<file path="src/rtl/alu_pkg.sv">
// Shared opcodes, flag bit positions and FSM state type for the execute-stage ALU.
package alu_pkg;

  localparam logic [3:0] ALU_NOP  = 4'h0;
  localparam logic [3:0] ALU_NOT  = 4'h1;
  localparam logic [3:0] ALU_ADD  = 4'h2;
  localparam logic [3:0] ALU_PASS = 4'h3;
  localparam logic [3:0] ALU_SUB  = 4'h4;
  localparam logic [3:0] ALU_AND  = 4'h5;
  localparam logic [3:0] ALU_OR   = 4'h6;
  localparam logic [3:0] ALU_SHL  = 4'h7;
  localparam logic [3:0] ALU_SHR  = 4'h8;
  localparam logic [3:0] ALU_SETC = 4'h9;
  localparam logic [3:0] ALU_CLRC = 4'hA;
  localparam logic [3:0] ALU_INC  = 4'hB;
  localparam logic [3:0] ALU_DEC  = 4'hC;
  localparam logic [3:0] ALU_MUL  = 4'hD;

  localparam int unsigned FLAG_N = 2;
  localparam int unsigned FLAG_C = 1;
  localparam int unsigned FLAG_Z = 0;

  typedef enum logic {IDLE, BUSY} alu_state_t;

endpackage

</file>
<file path="src/rtl/alu_seq_mul.sv">
// Unsigned shift-add multiplier, one multiplier bit per cycle, WIDTH iterations per product.
module alu_seq_mul #(
  parameter int unsigned WIDTH = 16
) (
  input  logic               clk_i,
  input  logic               rst_ni,
  input  logic               start_i,
  input  logic               flush_i,
  input  logic [WIDTH-1:0]   a_i,
  input  logic [WIDTH-1:0]   b_i,
  output logic               busy_o,
  output logic               done_o,
  output logic [2*WIDTH-1:0] prod_o
);

  localparam int unsigned CntW = (WIDTH > 1) ? $clog2(WIDTH) : 1;

  logic [WIDTH-1:0]   mcand_q;
  logic [2*WIDTH-1:0] prod_q;
  logic [2*WIDTH-1:0] prod_step;
  logic [CntW-1:0]    cnt_q;
  logic               busy_q;
  logic [WIDTH:0]     sum;

  // Upper half accumulates; lower half holds the remaining multiplier bits.
  always_comb begin
    sum       = {1'b0, prod_q[2*WIDTH-1:WIDTH]}
              + (prod_q[0] ? {1'b0, mcand_q} : {(WIDTH+1){1'b0}});
    prod_step = {sum, prod_q[WIDTH-1:1]};
  end

  always_ff @(posedge clk_i or negedge rst_ni) begin
    if (!rst_ni) begin
      mcand_q <= '0;
      prod_q  <= '0;
      cnt_q   <= '0;
      busy_q  <= 1'b0;
    end else if (start_i) begin
      mcand_q <= a_i;
      prod_q  <= {{WIDTH{1'b0}}, b_i};
      cnt_q   <= CntW'(WIDTH - 1);
      busy_q  <= 1'b1;
    end else if (busy_q) begin
      if (flush_i) begin
        busy_q <= 1'b0;
      end else begin
        prod_q <= prod_step;
        cnt_q  <= cnt_q - CntW'(1);
        if (cnt_q == '0) busy_q <= 1'b0;
      end
    end
  end

  assign busy_o = busy_q;
  assign done_o = busy_q && (cnt_q == '0) && !flush_i;
  assign prod_o = prod_step;

endmodule

</file>
<file path="src/rtl/alu_pipe.sv">
// Registered execute-stage ALU with {N,C,Z} flag register and a stalling multi-cycle MUL.
module alu_pipe
  import alu_pkg::*;
#(
  parameter int unsigned WIDTH   = 16,
  parameter int unsigned SHAMT_W = $clog2(WIDTH),
  parameter bit          MUL_EN  = 1'b1
) (
  input  logic             clk,
  input  logic             rst_n,
  input  logic             flush,
  input  logic             in_valid,
  output logic             in_ready,
  input  logic [3:0]       aluControl,
  input  logic [WIDTH-1:0] in1,
  input  logic [WIDTH-1:0] in2,
  input  logic             flag_load,
  input  logic [2:0]       flag_in,
  output logic             out_valid,
  output logic [WIDTH-1:0] out,
  output logic [2:0]       flag
);

  logic [WIDTH-1:0]   out_q, out_d;
  logic [2:0]         flag_q, flag_d;
  logic               out_valid_q, out_valid_d;
  alu_state_t         state_q, state_d;

  logic               accept, is_mul;
  logic               mul_busy, mul_done;
  logic [2*WIDTH-1:0] mul_prod;
  logic [2:0]         mul_flag;
  logic [SHAMT_W-1:0] sh;
  logic [WIDTH:0]     ext;
  logic [WIDTH-1:0]   res;
  logic [2:0]         op_flag;
  logic               c_new, op_wr, op_out;

  assign accept = in_valid & in_ready & ~flush;
  assign is_mul = MUL_EN && (aluControl == ALU_MUL);
  assign sh     = in2[SHAMT_W-1:0];

  if (MUL_EN) begin : g_mul
    alu_seq_mul #(
      .WIDTH(WIDTH)
    ) u_mul (
      .clk_i  (clk),
      .rst_ni (rst_n),
      .start_i(accept & is_mul),
      .flush_i(flush),
      .a_i    (in1),
      .b_i    (in2),
      .busy_o (mul_busy),
      .done_o (mul_done),
      .prod_o (mul_prod)
    );
  end else begin : g_no_mul
    assign mul_busy = 1'b0;
    assign mul_done = 1'b0;
    assign mul_prod = '0;
  end

  // Single-cycle result mux; op_wr marks ops that write out, op_out ops that pulse out_valid.
  always_comb begin
    ext    = '0;
    res    = out_q;
    c_new  = flag_q[FLAG_C];
    op_wr  = 1'b0;
    op_out = 1'b1;
    case (aluControl)
      ALU_NOT:  begin res = ~in2;       op_wr = 1'b1; end
      ALU_PASS: begin res = in1;        op_wr = 1'b1; end
      ALU_AND:  begin res = in1 & in2;  op_wr = 1'b1; end
      ALU_OR:   begin res = in1 | in2;  op_wr = 1'b1; end
      ALU_ADD: begin
        ext = {1'b0, in1} + {1'b0, in2};
        {c_new, res} = ext;
        op_wr = 1'b1;
      end
      ALU_SUB: begin
        ext = {1'b0, in1} - {1'b0, in2};
        {c_new, res} = ext;
        op_wr = 1'b1;
      end
      ALU_INC: begin
        ext = {1'b0, in1} + (WIDTH+1)'(1);
        {c_new, res} = ext;
        op_wr = 1'b1;
      end
      ALU_DEC: begin
        ext = {1'b0, in1} - (WIDTH+1)'(1);
        {c_new, res} = ext;
        op_wr = 1'b1;
      end
      ALU_SHL: begin
        op_wr = 1'b1;
        res   = in1;
        if (sh != '0) begin
          ext = {1'b0, in1} << sh;
          {c_new, res} = ext;
        end
      end
      ALU_SHR: begin
        op_wr = 1'b1;
        res   = in1;
        if (sh != '0) begin
          ext = {in1, 1'b0} >> sh;
          {res, c_new} = ext;
        end
      end
      ALU_SETC: c_new = 1'b1;
      ALU_CLRC: c_new = 1'b0;
      default:  op_out = 1'b0;
    endcase
    op_flag         = flag_q;
    op_flag[FLAG_C] = c_new;
    if (op_wr) begin
      op_flag[FLAG_N] = res[WIDTH-1];
      op_flag[FLAG_Z] = (res == '0);
    end
  end

  always_comb begin
    mul_flag         = '0;
    mul_flag[FLAG_N] = mul_prod[WIDTH-1];
    mul_flag[FLAG_C] = |mul_prod[2*WIDTH-1:WIDTH];
    mul_flag[FLAG_Z] = (mul_prod[WIDTH-1:0] == '0);
  end

  always_comb begin
    out_d       = out_q;
    flag_d      = flag_q;
    out_valid_d = 1'b0;
    if (accept && op_out) begin
      if (op_wr) out_d = res;
      flag_d      = op_flag;
      out_valid_d = 1'b1;
    end
    if (mul_busy && mul_done) begin
      out_d       = mul_prod[WIDTH-1:0];
      flag_d      = mul_flag;
      out_valid_d = 1'b1;
    end
    // Restored flags win over any op flag update in the same edge.
    if (flag_load) flag_d = flag_in;
  end

  always_comb begin
    state_d = state_q;
    case (state_q)
      IDLE:    if (accept && is_mul) state_d = BUSY;
      BUSY:    if (flush || mul_done) state_d = IDLE;
      default: state_d = IDLE;
    endcase
  end

  always_comb begin
    in_ready = (state_q == IDLE);
  end

  always_ff @(posedge clk or negedge rst_n) begin
    if (!rst_n) begin
      state_q     <= IDLE;
      out_q       <= '0;
      flag_q      <= '0;
      out_valid_q <= 1'b0;
    end else begin
      state_q     <= state_d;
      out_q       <= out_d;
      flag_q      <= flag_d;
      out_valid_q <= out_valid_d;
    end
  end

  assign out       = out_q;
  assign flag      = flag_q;
  assign out_valid = out_valid_q;

endmodule

</file>
<file path="config.mk">
export PLATFORM = asap7
export DESIGN_NAME = alu_pipe
export DESIGN_NICKNAME = d
export VERILOG_FILES = /design/src/rtl/alu_pkg.sv /design/src/rtl/alu_seq_mul.sv /design/src/rtl/alu_pipe.sv
export SDC_FILE = /design/constraint.sdc
export NUM_CORES = 1
export LEC_CHECK = 0
export BUFFER_PORTS_ARGS = -buffer_cell BUFx4_ASAP7_75t_R
export CAP_MARGIN = 20
export CORE_MARGIN = 1
export CORE_UTILIZATION = 60
export CORNER = WC
export DETAILED_ROUTE_END_ITERATION = 8
export HOLD_SLACK_MARGIN = 3.0
export PLACE_DENSITY = 0.9
export SLEW_MARGIN = 15
export SYNTH_ARGS = -nofsm -noshare
export SYNTH_HDL_FRONTEND = slang
export SYNTH_SLANG_ARGS = --single-unit
</file>
<file path="constraint.sdc">
# times in ps, capacitances in fF
create_clock -name clk -period 1805 [get_ports clk]
set_input_delay 90.25 -clock clk [delete_from_list [all_inputs] [get_ports clk]]
set_output_delay 90.25 -clock clk [all_outputs]
set_load 2 [all_outputs]
</file>
==> out/metrics.cfg, run 1 <==
[run_status]
status=finished, final reports clean

[placement]
port-buffer-count=64
dpl.hpwl_um=3250
place_congestion=0.717
dpl.cell_count=1473

[synthesis]
yosys.area_share.simple_pct=25.5
synth-xor-area-share_pct=8.64
synth_flop_cell=DFFASRHQNx1
synth.distinct_cells=51
synthAdderAreaFrac_pct=2.88
ys_seq_elements=74
synthCells=1352
ys_seq_area_share_pct=17.7
synth_compound_area_share_pct=35.4
async_flop_share_pct=100
syn_area_um2=158
avgSynthCellArea_um2=0.117
synth_comb_area_leader=compound AO/OA/AOI/OAI gates
yosysWarnings=1

[clock_network]
clock_latency_ps=96
cts_tree=done
post-cts-setup-buffers=0
cts_buffers=9
cts_root_buf=BUFx4
clock-sinks=74
clock_path_buffers=2
cts_resized=0
cts.htree.levels=3
cts.clk_slew.worst_paths_ps=40
ctsHoldBuffers=0

[detailed_routing]
drt_iter0_drc=636
routed_wl_um=4280
wl_m2_um=1240
routed-wl-m4_um=835
vias=13900
wl_m3_um=2050
detail_route.wl_per_cell_um=2.87
firstDrtPassIters=4
viasPerCell=9.31
ant_nets=0
drc=0

[die]
die_w_um=18.2
die-area_um2=332
coreArea_um2=258
start_util_pct=61.3
std_cell_rows=59
io_pins=65
fp.dieH_um=18.2

[sta]
finalCritPeriodShare_pct=45.7
slew_headroom_pct=29.7
slew_viol_final=0
rsz0062_at_grt=no
setup-violations-final=0
finalHoldViolCount=0
fin_setup_tns_ps=0
period_minus_slack_ps=825
fin_skew_ps=6.96
clock.fmax_ghz=1.21
tightest_slew_ps=225

[finish]
final_common_cell=AO21x1
finish.utilization_pct=62.9
drive_gt1_share_pct=38.6
instances_no_fill=1491
diodes=0
mostFrequentLayoutCells=144 x AO21x1, 105 x OA211x2, 104 x NAND2x1, 85 x INVx1
area_growth_pct=2.66
final.fill_count=1275
finalNetCount=1415

[power]
power_uw=251
leakagePower_nw=1560
power_density_nw_per_um2=1540
peakVddDrop_uv=1190

[grt]
grt_use_total_pct=15.2
grt_pass1_vias=11600
grt_max_degree=70
grt_pass1_wl_um=6380
overflow=0

[critical_path]
arrival_ps=915
rr_endpoint=flag[1]
crit_required_ps=1895
end_kind=flop
cp_max_fo=12
r2r-start=g_mul.u_mul.prod_q[0]
ff2ff_setup_slack_ps=980
path_class=flop to flop
worst_setup_path_start_kind=flop
rr_worst_depth=13

[run]
cap_violations=0

[worst_hold_path]
hold_class=input pin to asynchronous set/reset pin

==> worst max-delay path: stages (launching register included) <==
cell	delay (ps)
DFFASRHQNx1	150
OR3x1	72
FAx1	50
INVx1	36
OA21x2	43
OA21x2	40
OA211x2	49
OA33x2	61
AND2x2	37
XNOR2x2	43
OR4x1	60
OR4x1	63
OR5x1	78
AO21x1	35
==> registers in the layout, indices dropped and copies added, names as in the netlist <==
name                 cells
g_mul.u_mul.prod_q      32
g_mul.u_mul.mcand_q     16
out                     16
g_mul.u_mul.cnt_q        4
flag                     3
g_mul.u_mul.busy_o       1
out_valid                1
state_q                  1
==> logic make-up after synthesis <==
kind of cell,Yosys count
DFF,74
adders and majority gates,33
buffers and inverters,234
other,1
AOI/OAI and AO/OA,482
and+or+nand+nor,443
xor gates and xnor gates,85
==> how the worst max path moves through the flow <==
stage	from	to
floorplan	g_mul.u_mul.prod_q[0]	flag[1]
CTS	g_mul.u_mul.prod_q[0]	flag[1]
finish	g_mul.u_mul.prod_q[0]	flag[1]
global route	g_mul.u_mul.prod_q[0]	flag[1]
detailed placement	in2[0]	flag[0]
global placement	in2[0]	flag[0]
==> synth_stat cells, drive strengths merged (3+ instances only) <==
library cell  count  area (um2)
OA21             66        6.74
DFFASRHQN        74        28.1
OAI22             4       0.583
AOI22            11        1.60
OA222             5       0.875
OA211           105        12.2
OR5               5       0.583
NOR2             56        4.90
AND2             66        5.83
OR2              44        3.85
AOI21            32        3.73
AO21            144        12.6
AOI211           13        2.27
MAJ              30        3.94
AND5              9        1.05
AO32             12        1.40
AOI221            6        1.22
AO22             12        1.59
AND3             34        2.99
AND4             24        2.45
AO211             6        1.40
NAND2           105        9.24
BUF             143        11.5
OA33              8        1.17
AO221            17        2.48
XNOR2            63        10.1
INV              91        4.10
OR3              74        6.49
OA31              6        1.31
OAI21            25        2.92
AO31              3       0.700
XOR2             22        3.53
NOR3              3       0.481
OR4              21        2.14
FA                3       0.612
OA22              5       0.729
==> layer usage <==
| layer | track usage (%) | part of all wire (%) | vias up |
|---|---|---|---|
| M7 | 0.345 | 0.23 | - |
| M6 | 0.0949 | 0.12 | 4 |
| M5 | 3.33 | 3.1 | 10 |
| M4 | 5.83 | 20 | 145 |
| M3 | 30.1 | 48 | 1574 |
| M2 | 34.8 | 29 | 7345 |
| M1 | - | - | 4809 |
==> stage by stage <==
stage | hold slack (ps) | worst slack, ps | area (um2)
finish | 24.8 | 980 | 162
global route | 24.7 | 964 | 162
CTS | 25.5 | 950 | 162
detailed placement | 97.9 | 931 | 160
global placement | 98.7 | 939 | 160
floorplan | 62.0 | 847 | 161
==> power breakdown <==
| group | internal, mW | total [mW] | switching (mW) |
|---|---|---|---|
| combinational | 0.0862 | 0.155 | 0.0675 |
| sequential | 0.0516 | 0.0717 | 0.0199 |
| clock | 0.00877 | 0.0237 | 0.0149 |
==> area by class of cell <==
class | count | area [um2] | share of cell area [%]
Clock buffer | 10 | 0.991 | 0.611
Clock inverter | 6 | 0.510 | 0.314
Inverter | 91 | 4.10 | 2.52
Multi-Input combinational cell | 1043 | 114 | 70.5
Sequential cell | 74 | 28.1 | 17.3
Tap cell | 118 | 3.44 | 2.12
Tie cell | 74 | 3.24 | 1.99
Timing Repair Buffer | 75 | 7.57 | 4.66
(Power assumes the default switching activity.)
==> run 2: changes to the inputs <==
Settings changed: CORE_UTILIZATION 60 to 57.
Clock period 1805 ps to 710 ps, I/O delays scaled along.
==> out/metrics.cfg, run 2 (synthesis results as in run 1) <==
[run_status]
status=finished with violations
violations=negative setup slack

[detailed_routing]
routed-wl-m4_um=848  ; +1.6%
drt_iter0_drc=559  ; -12%
routed_wl_um=4500  ; +5.2%
ant_nets=0  ; unchanged
viasPerCell=8.89  ; -4.6%
vias=14500  ; +4.6%
drc=0  ; unchanged
detail_route.wl_per_cell_um=2.75  ; -4.1%
wl_m2_um=1280  ; +3.2%
firstDrtPassIters=4  ; unchanged
wl_m3_um=2190  ; +6.8%

[critical_path]
end_kind=flop
r2r-start=g_mul.u_mul.prod_q[0]
worst_setup_path_start_kind=flop
arrival_ps=828  ; -88 ps
rr_worst_depth=13  ; unchanged
ff2ff_setup_slack_ps=-26  ; -1005 ps
cp_max_fo=4  ; -8
rr_endpoint=flag[1]
path_class=flop to flop
crit_required_ps=802  ; -1093 ps
crit_start=g_mul.u_mul.prod_q[0]
crit_end=flag[1]

[finish]
diodes=0  ; unchanged
finalNetCount=1555  ; +9.9%
largest-register=g_mul.u_mul.prod_q
largest_reg_flops=32  ; unchanged
multi_input_area_um2=115  ; about the same
final_common_cell=AO21x1
instances_no_fill=1635  ; +9.7%
final.fill_count=1366  ; +7.1%
finish.utilization_pct=63.5  ; +0.60 points
area_growth_pct=9.66
regArea_um2=28.1  ; unchanged
mostFrequentLayoutCells=144 x AO21x1, 136 x BUFx2, 105 x OA211x2, 104 x NAND2x1, 85 x INVx1
drive_gt1_share_pct=44.3  ; +5.7 points

[sta]
setup-violations-final=1  ; +1
slew_headroom_pct=30.8  ; +1.1 points
slew_viol_final=0  ; unchanged
fin_skew_ps=6.23  ; -0.731 ps
finalCritPeriodShare_pct=104  ; +58 points
worst_slack_ps=-25.7  ; -1005 ps
rsz0062_at_grt=yes
tightest_slew_ps=221  ; -3.44 ps
period_minus_slack_ps=736  ; -89.5 ps
clock.fmax_ghz=1.36  ; +12%
finalHoldViolCount=0  ; unchanged

[power]
comb_power_share_pct=62.9  ; +1.0 points
clkPwrFrac_pct=10.0  ; +0.5 points
power_density_nw_per_um2=3830  ; +150%
peakVddDrop_uv=4490  ; +280%
leakagePower_nw=1740  ; +11%
p_switching_uw=268  ; +160%
seqPwrFrac_pct=27.1  ; -1.5 points
netSwitchingFraction_pct=40.3  ; -0.52 points
p_int_uw=395  ; +170%

[clock_network]
cts_buffers=9  ; unchanged
clock_latency_ps=97  ; about the same
cts_tree=done
cts_root_buf=BUFx4
clock_path_buffers=2  ; unchanged
cts.clk_slew.worst_paths_ps=37  ; -3 ps
cts.htree.levels=3  ; unchanged
clock-sinks=74  ; unchanged

[placement]
pre_cts_ws_ps=-23.6  ; -954 ps
place_congestion=0.679  ; -5.3%
port-buffer-count=64  ; unchanged
dpl.cell_count=1591  ; +8.0%
dpl.hpwl_um=3550  ; +9.3%

[run]
cap_violations=0  ; unchanged

[die]
die_w_um=18.7  ; +2.3%
coreArea_um2=273  ; +5.8%
die-area_um2=348  ; +4.7%
std_cell_rows=61  ; +3.4%
io_pins=65  ; unchanged
fp.dieH_um=18.7  ; +2.3%
start_util_pct=57.9  ; -3.4 points

[grt]
overflow=0  ; unchanged
grt_use_total_pct=15.3  ; +0.075 points
grt_pass1_vias=12600  ; +8.1%
grt_max_degree=44  ; -37%
grt_pass1_wl_um=6740  ; +5.7%

[worst_hold_path]
hold_class=input pin to flop

## run 2: how the worst min path moves through the flow
stage                       from  slack (ps)  cells after the start                     end
after floorplan            rst_n           7                      0                 flag[0]
after global placement     rst_n          77                      1  g_mul.u_mul.prod_q[29]
after detailed placement   rst_n          78                      1  g_mul.u_mul.prod_q[28]
after CTS                 in1[9]           3                      2  g_mul.u_mul.mcand_q[9]
after global routing      in2[2]           6                      2   g_mul.u_mul.prod_q[2]
final                     in2[2]          12                      2   g_mul.u_mul.prod_q[2]
## run 2: through the flow
stage / total power, mW / area (um2) / hold slack, ps / setup TNS, ps
final: 0.664 / 173 / 11.6 / -25.7
after global routing: 0.682 / 173 / 5.55 / -52.9
after CTS: 0.656 / 173 / 3.13 / -15.3
after detailed placement: 0.588 / 170 / 78.0 / -23.6
after global placement: 0.580 / 170 / 76.8 / -20.2
after floorplan: 0.540 / 162 / 7.25 / -753
## run 2: repair_timing
item | CTS | global route
hold buffers | 24 | 3
pin swaps | 7 | 3
hold endpoints to repair | 62 | 3
setup buffers | 1 | 0
setup endpoints to repair | 1 | 2
## run 2: critical path: stages (launching register included)
cell	delay [ps]
DFFASRHQNx1	116
OR3x1	63
FAx1	42
INVx1	35
OA21x2	43
OA21x2	41
OA211x2	50
OA33x2	61
AND2x4	33
XNOR2x2	40
OR4x1	52
OR4x1	59
OR5x1	60
AO21x1	35
## run 2: routing by layer
layer | GRT usage [%] | share of wire, % | up-vias
M1 | - | - | 5089
M2 | 33.4 | 29 | 7564
M3 | 31.5 | 49 | 1674
M4 | 5.73 | 19 | 193
M5 | 3.97 | 3.9 | 8
M6 | 0 | 0.067 | 0
M7 | 0 | 0 | -
## run 2: power by group through the flow
stage	combinational (mW)	clock [mW]	sequential (mW)
floorplan	0.379	0	0.161
finish	0.418	0.0662	0.180
global route	0.430	0.0692	0.182
global placement	0.400	0	0.180
detailed placement	0.407	0	0.181
CTS	0.411	0.0666	0.179
## run 2: area by class of cell
| class | instances | area share (%) |
|---|---|---|
| Multi-Input combinational cell | 1043 | 66.0 |
| Sequential cell | 74 | 16.2 |
| Timing Repair Buffer | 215 | 10.5 |
| Inverter | 91 | 2.36 |
| Tap cell | 122 | 2.05 |
| Tie cell | 74 | 1.87 |
| Clock buffer | 11 | 0.748 |
| Clock inverter | 5 | 0.252 |
==> run 3: changes to the inputs <==
Settings changed: ABC_CLOCK_PERIOD_IN_PS set to 615, CORE_UTILIZATION 57 to 40, PLACE_DENSITY 0.9 to 0.7.
Clock period 710 ps to 615 ps, I/O delays scaled along.
==> out/metrics.cfg, run 3 (synthesis results as in run 1) <==
[critical_path]
crit_path_cell_trace=OR3x1 > FAx1 > INVx1 > OA21x2 > OA21x2 > OA211x2 > OA33x2 > AND2x4 > XNOR2x2 > OR4x1 > OR4x1 > OR5x1 > AO21x1
end_kind=flop
path_class=flop to flop
slowest_delay_ps=106  ; -10 ps
crit_required_ps=706  ; -96 ps
worst_setup_path_start_kind=flop
crit_family=simple AND/OR/NAND/NOR gates
arrival_ps=820  ; -8 ps
cp_max_fo=3  ; -1
timing.critical_path.slowest_stage_cell=DFFASRHQNx1
worst-path-buf-inv=1  ; unchanged

[die]
std_cell_rows=73  ; +20%
io_pins=65  ; unchanged
fp.dieH_um=21.9  ; +17%
die_w_um=21.9  ; +17%
start_util_pct=40.5  ; -17 points
die-area_um2=479  ; +38%
coreArea_um2=391  ; +43%

[power]
p_switching_uw=322  ; +20%
clkPwrFrac_pct=9.2  ; -0.8 points
comb_power_share_pct=67.5  ; +4.6 points
seqPwrFrac_pct=23.3  ; -3.8 points
leakagePower_nw=2030  ; +16%
netSwitchingFraction_pct=39.2  ; -1.2 points
p_int_uw=498  ; +26%
power_density_nw_per_um2=4300  ; +12%
peakVddDrop_uv=2570  ; -43%

[run]
cap_violations=0  ; unchanged

[clock_network]
cts.clk_slew.worst_paths_ps=39  ; +2 ps
clock_latency_ps=97  ; about the same
cts_buffers=9  ; unchanged
cts_tree=done
cts.htree.levels=3  ; unchanged
cts_root_buf=BUFx4
clock-sinks=74  ; unchanged
clock_path_buffers=2  ; unchanged

[finish]
finalNetCount=1759  ; +13%
drive_gt1_share_pct=51.0  ; +6.7 points
diodes=0  ; unchanged
final_area_um2=191  ; +10%
final_common_cell=BUFx2
area_growth_pct=20.8
largest_reg_flops=32  ; unchanged
largest-register=g_mul.u_mul.prod_q
mostFrequentLayoutCells=286 x BUFx2, 143 x AO21x1, 105 x OA211x2, 104 x NAND2x1, 85 x INVx1
finish.utilization_pct=48.9  ; -15 points

[sta]
slew_viol_final=0  ; unchanged
clock.fmax_ghz=1.37  ; +0.94%
rsz0062_at_grt=yes
finalCritPeriodShare_pct=119  ; +15 points
hold-worst-slack_ps=7.71  ; -3.92 ps
setup-violations-final=9  ; +8
fin_skew_ps=7.55  ; +1.32 ps
period_minus_slack_ps=729  ; -6.87 ps
slew_headroom_pct=38.9  ; +8.1 points
fin_setup_tns_ps=-337  ; -311 ps
finalHoldViolCount=0  ; unchanged
worst_slack_ps=-114  ; -88.1 ps
tightest_slew_ps=195  ; -26.1 ps

[placement]
port-buffer-count=64  ; unchanged
placed_area_um2=186  ; +10%
place_congestion=0.656  ; -3.3%
pre_cts_ws_ps=-118  ; -94.7 ps
dpl.hpwl_um=3910  ; +10%

[detailed_routing]
viasPerCell=8.08  ; -9.1%
firstDrtPassIters=4  ; unchanged
drt_iter0_drc=498  ; -11%
drc=0  ; unchanged
vias=15000  ; +3.6%
ant_nets=0  ; unchanged
detail_route.wl_per_cell_um=2.57  ; -6.4%
routed_wl_um=4800  ; +6.6%

[grt]
overflow=0  ; unchanged
grt_max_degree=36  ; -18%
grt_use_total_pct=11.8  ; -3.5 points
grt_pass1_wl_um=7210  ; +6.9%
grt_pass1_vias=13200  ; +4.9%

[worst_hold_path]
hold_class=input pin to flop

[run_status]
violations=negative setup slack
status=finished with violations

run 3: final timing paths:
| kind | end | from | cells after the start | slack, ps |
|---|---|---|---|---|
| setup reg to reg | flag[1] | g_mul.u_mul.prod_q[0] | 13 | -114 |
| setup / recovery | flag[1] | g_mul.u_mul.prod_q[0] | 13 | -114 |
| hold / removal | state_q | flush | 4 | 8 |
| hold reg to reg | out[6] | g_mul.u_mul.prod_q[7] | 1 | 99 |
| min in group asynchronous | g_mul.u_mul.prod_q[29] | rst_n | 4 | 17 |
| max in group asynchronous | g_mul.u_mul.mcand_q[9] | rst_n | 5 | 433 |
run 3: repair_timing:
item	in CTS	in global routing
hold buffers	20	0
setup buffers	9	2
gates cloned	2	0
endpoints found under the setup margin	10	10
endpoints found under the hold margin	72	0
resized for setup	11	2
pin swaps	21	10
run 3: per-stage QoR:
| step | std cells | total power, mW |
|---|---|---|
| 3_3_place_gp | 1815 | 0.718 |
| 3_5_place_dp | 1815 | 0.723 |
| 4_1_cts | 1862 | 0.814 |
| 2_1_floorplan | 1425 | 0.624 |
| 5_1_grt | 1863 | 0.849 |
| 6_report | 1863 | 0.823 |
run 3: area by class of cell:
class                      count  area, um2
fill                        2028        200
tap                          146       4.26
inverter                      91       4.10
clock inverter                 6      0.598
timing repair buffer         419       35.2
multi-input combinational   1043        115
tie                           74       3.24
sequential                    74       28.1
clock buffer                  10       1.12
run 3: power by group through the flow:
stage | Combinational [mW] | Sequential (mW) | Clock, mW
floorplan | 0.438 | 0.186 | 0
global placement | 0.526 | 0.193 | 0
detailed placement | 0.530 | 0.193 | 0
CTS | 0.548 | 0.190 | 0.0756
global route | 0.576 | 0.194 | 0.0798
finish | 0.556 | 0.191 | 0.0757
run 3: routing by layer:
metal	GRT usage, %	wire length (um)
M4	2.68	703
M2	28.6	1660
M7	0	0
M5	2.17	105
M6	0	2
M3	23.9	2330
run 3: worst reg2reg max path, stage delays in order (launching register included):
cell and delay (ps):
DFFASRHQNx1 106, OR3x1 61, FAx1 42, INVx1 32
OA21x2 42, OA21x2 40, OA211x2 49, OA33x2 62
AND2x4 35, XNOR2x2 41, OR4x1 55, OR4x1 58
OR5x1 65, AO21x1 36
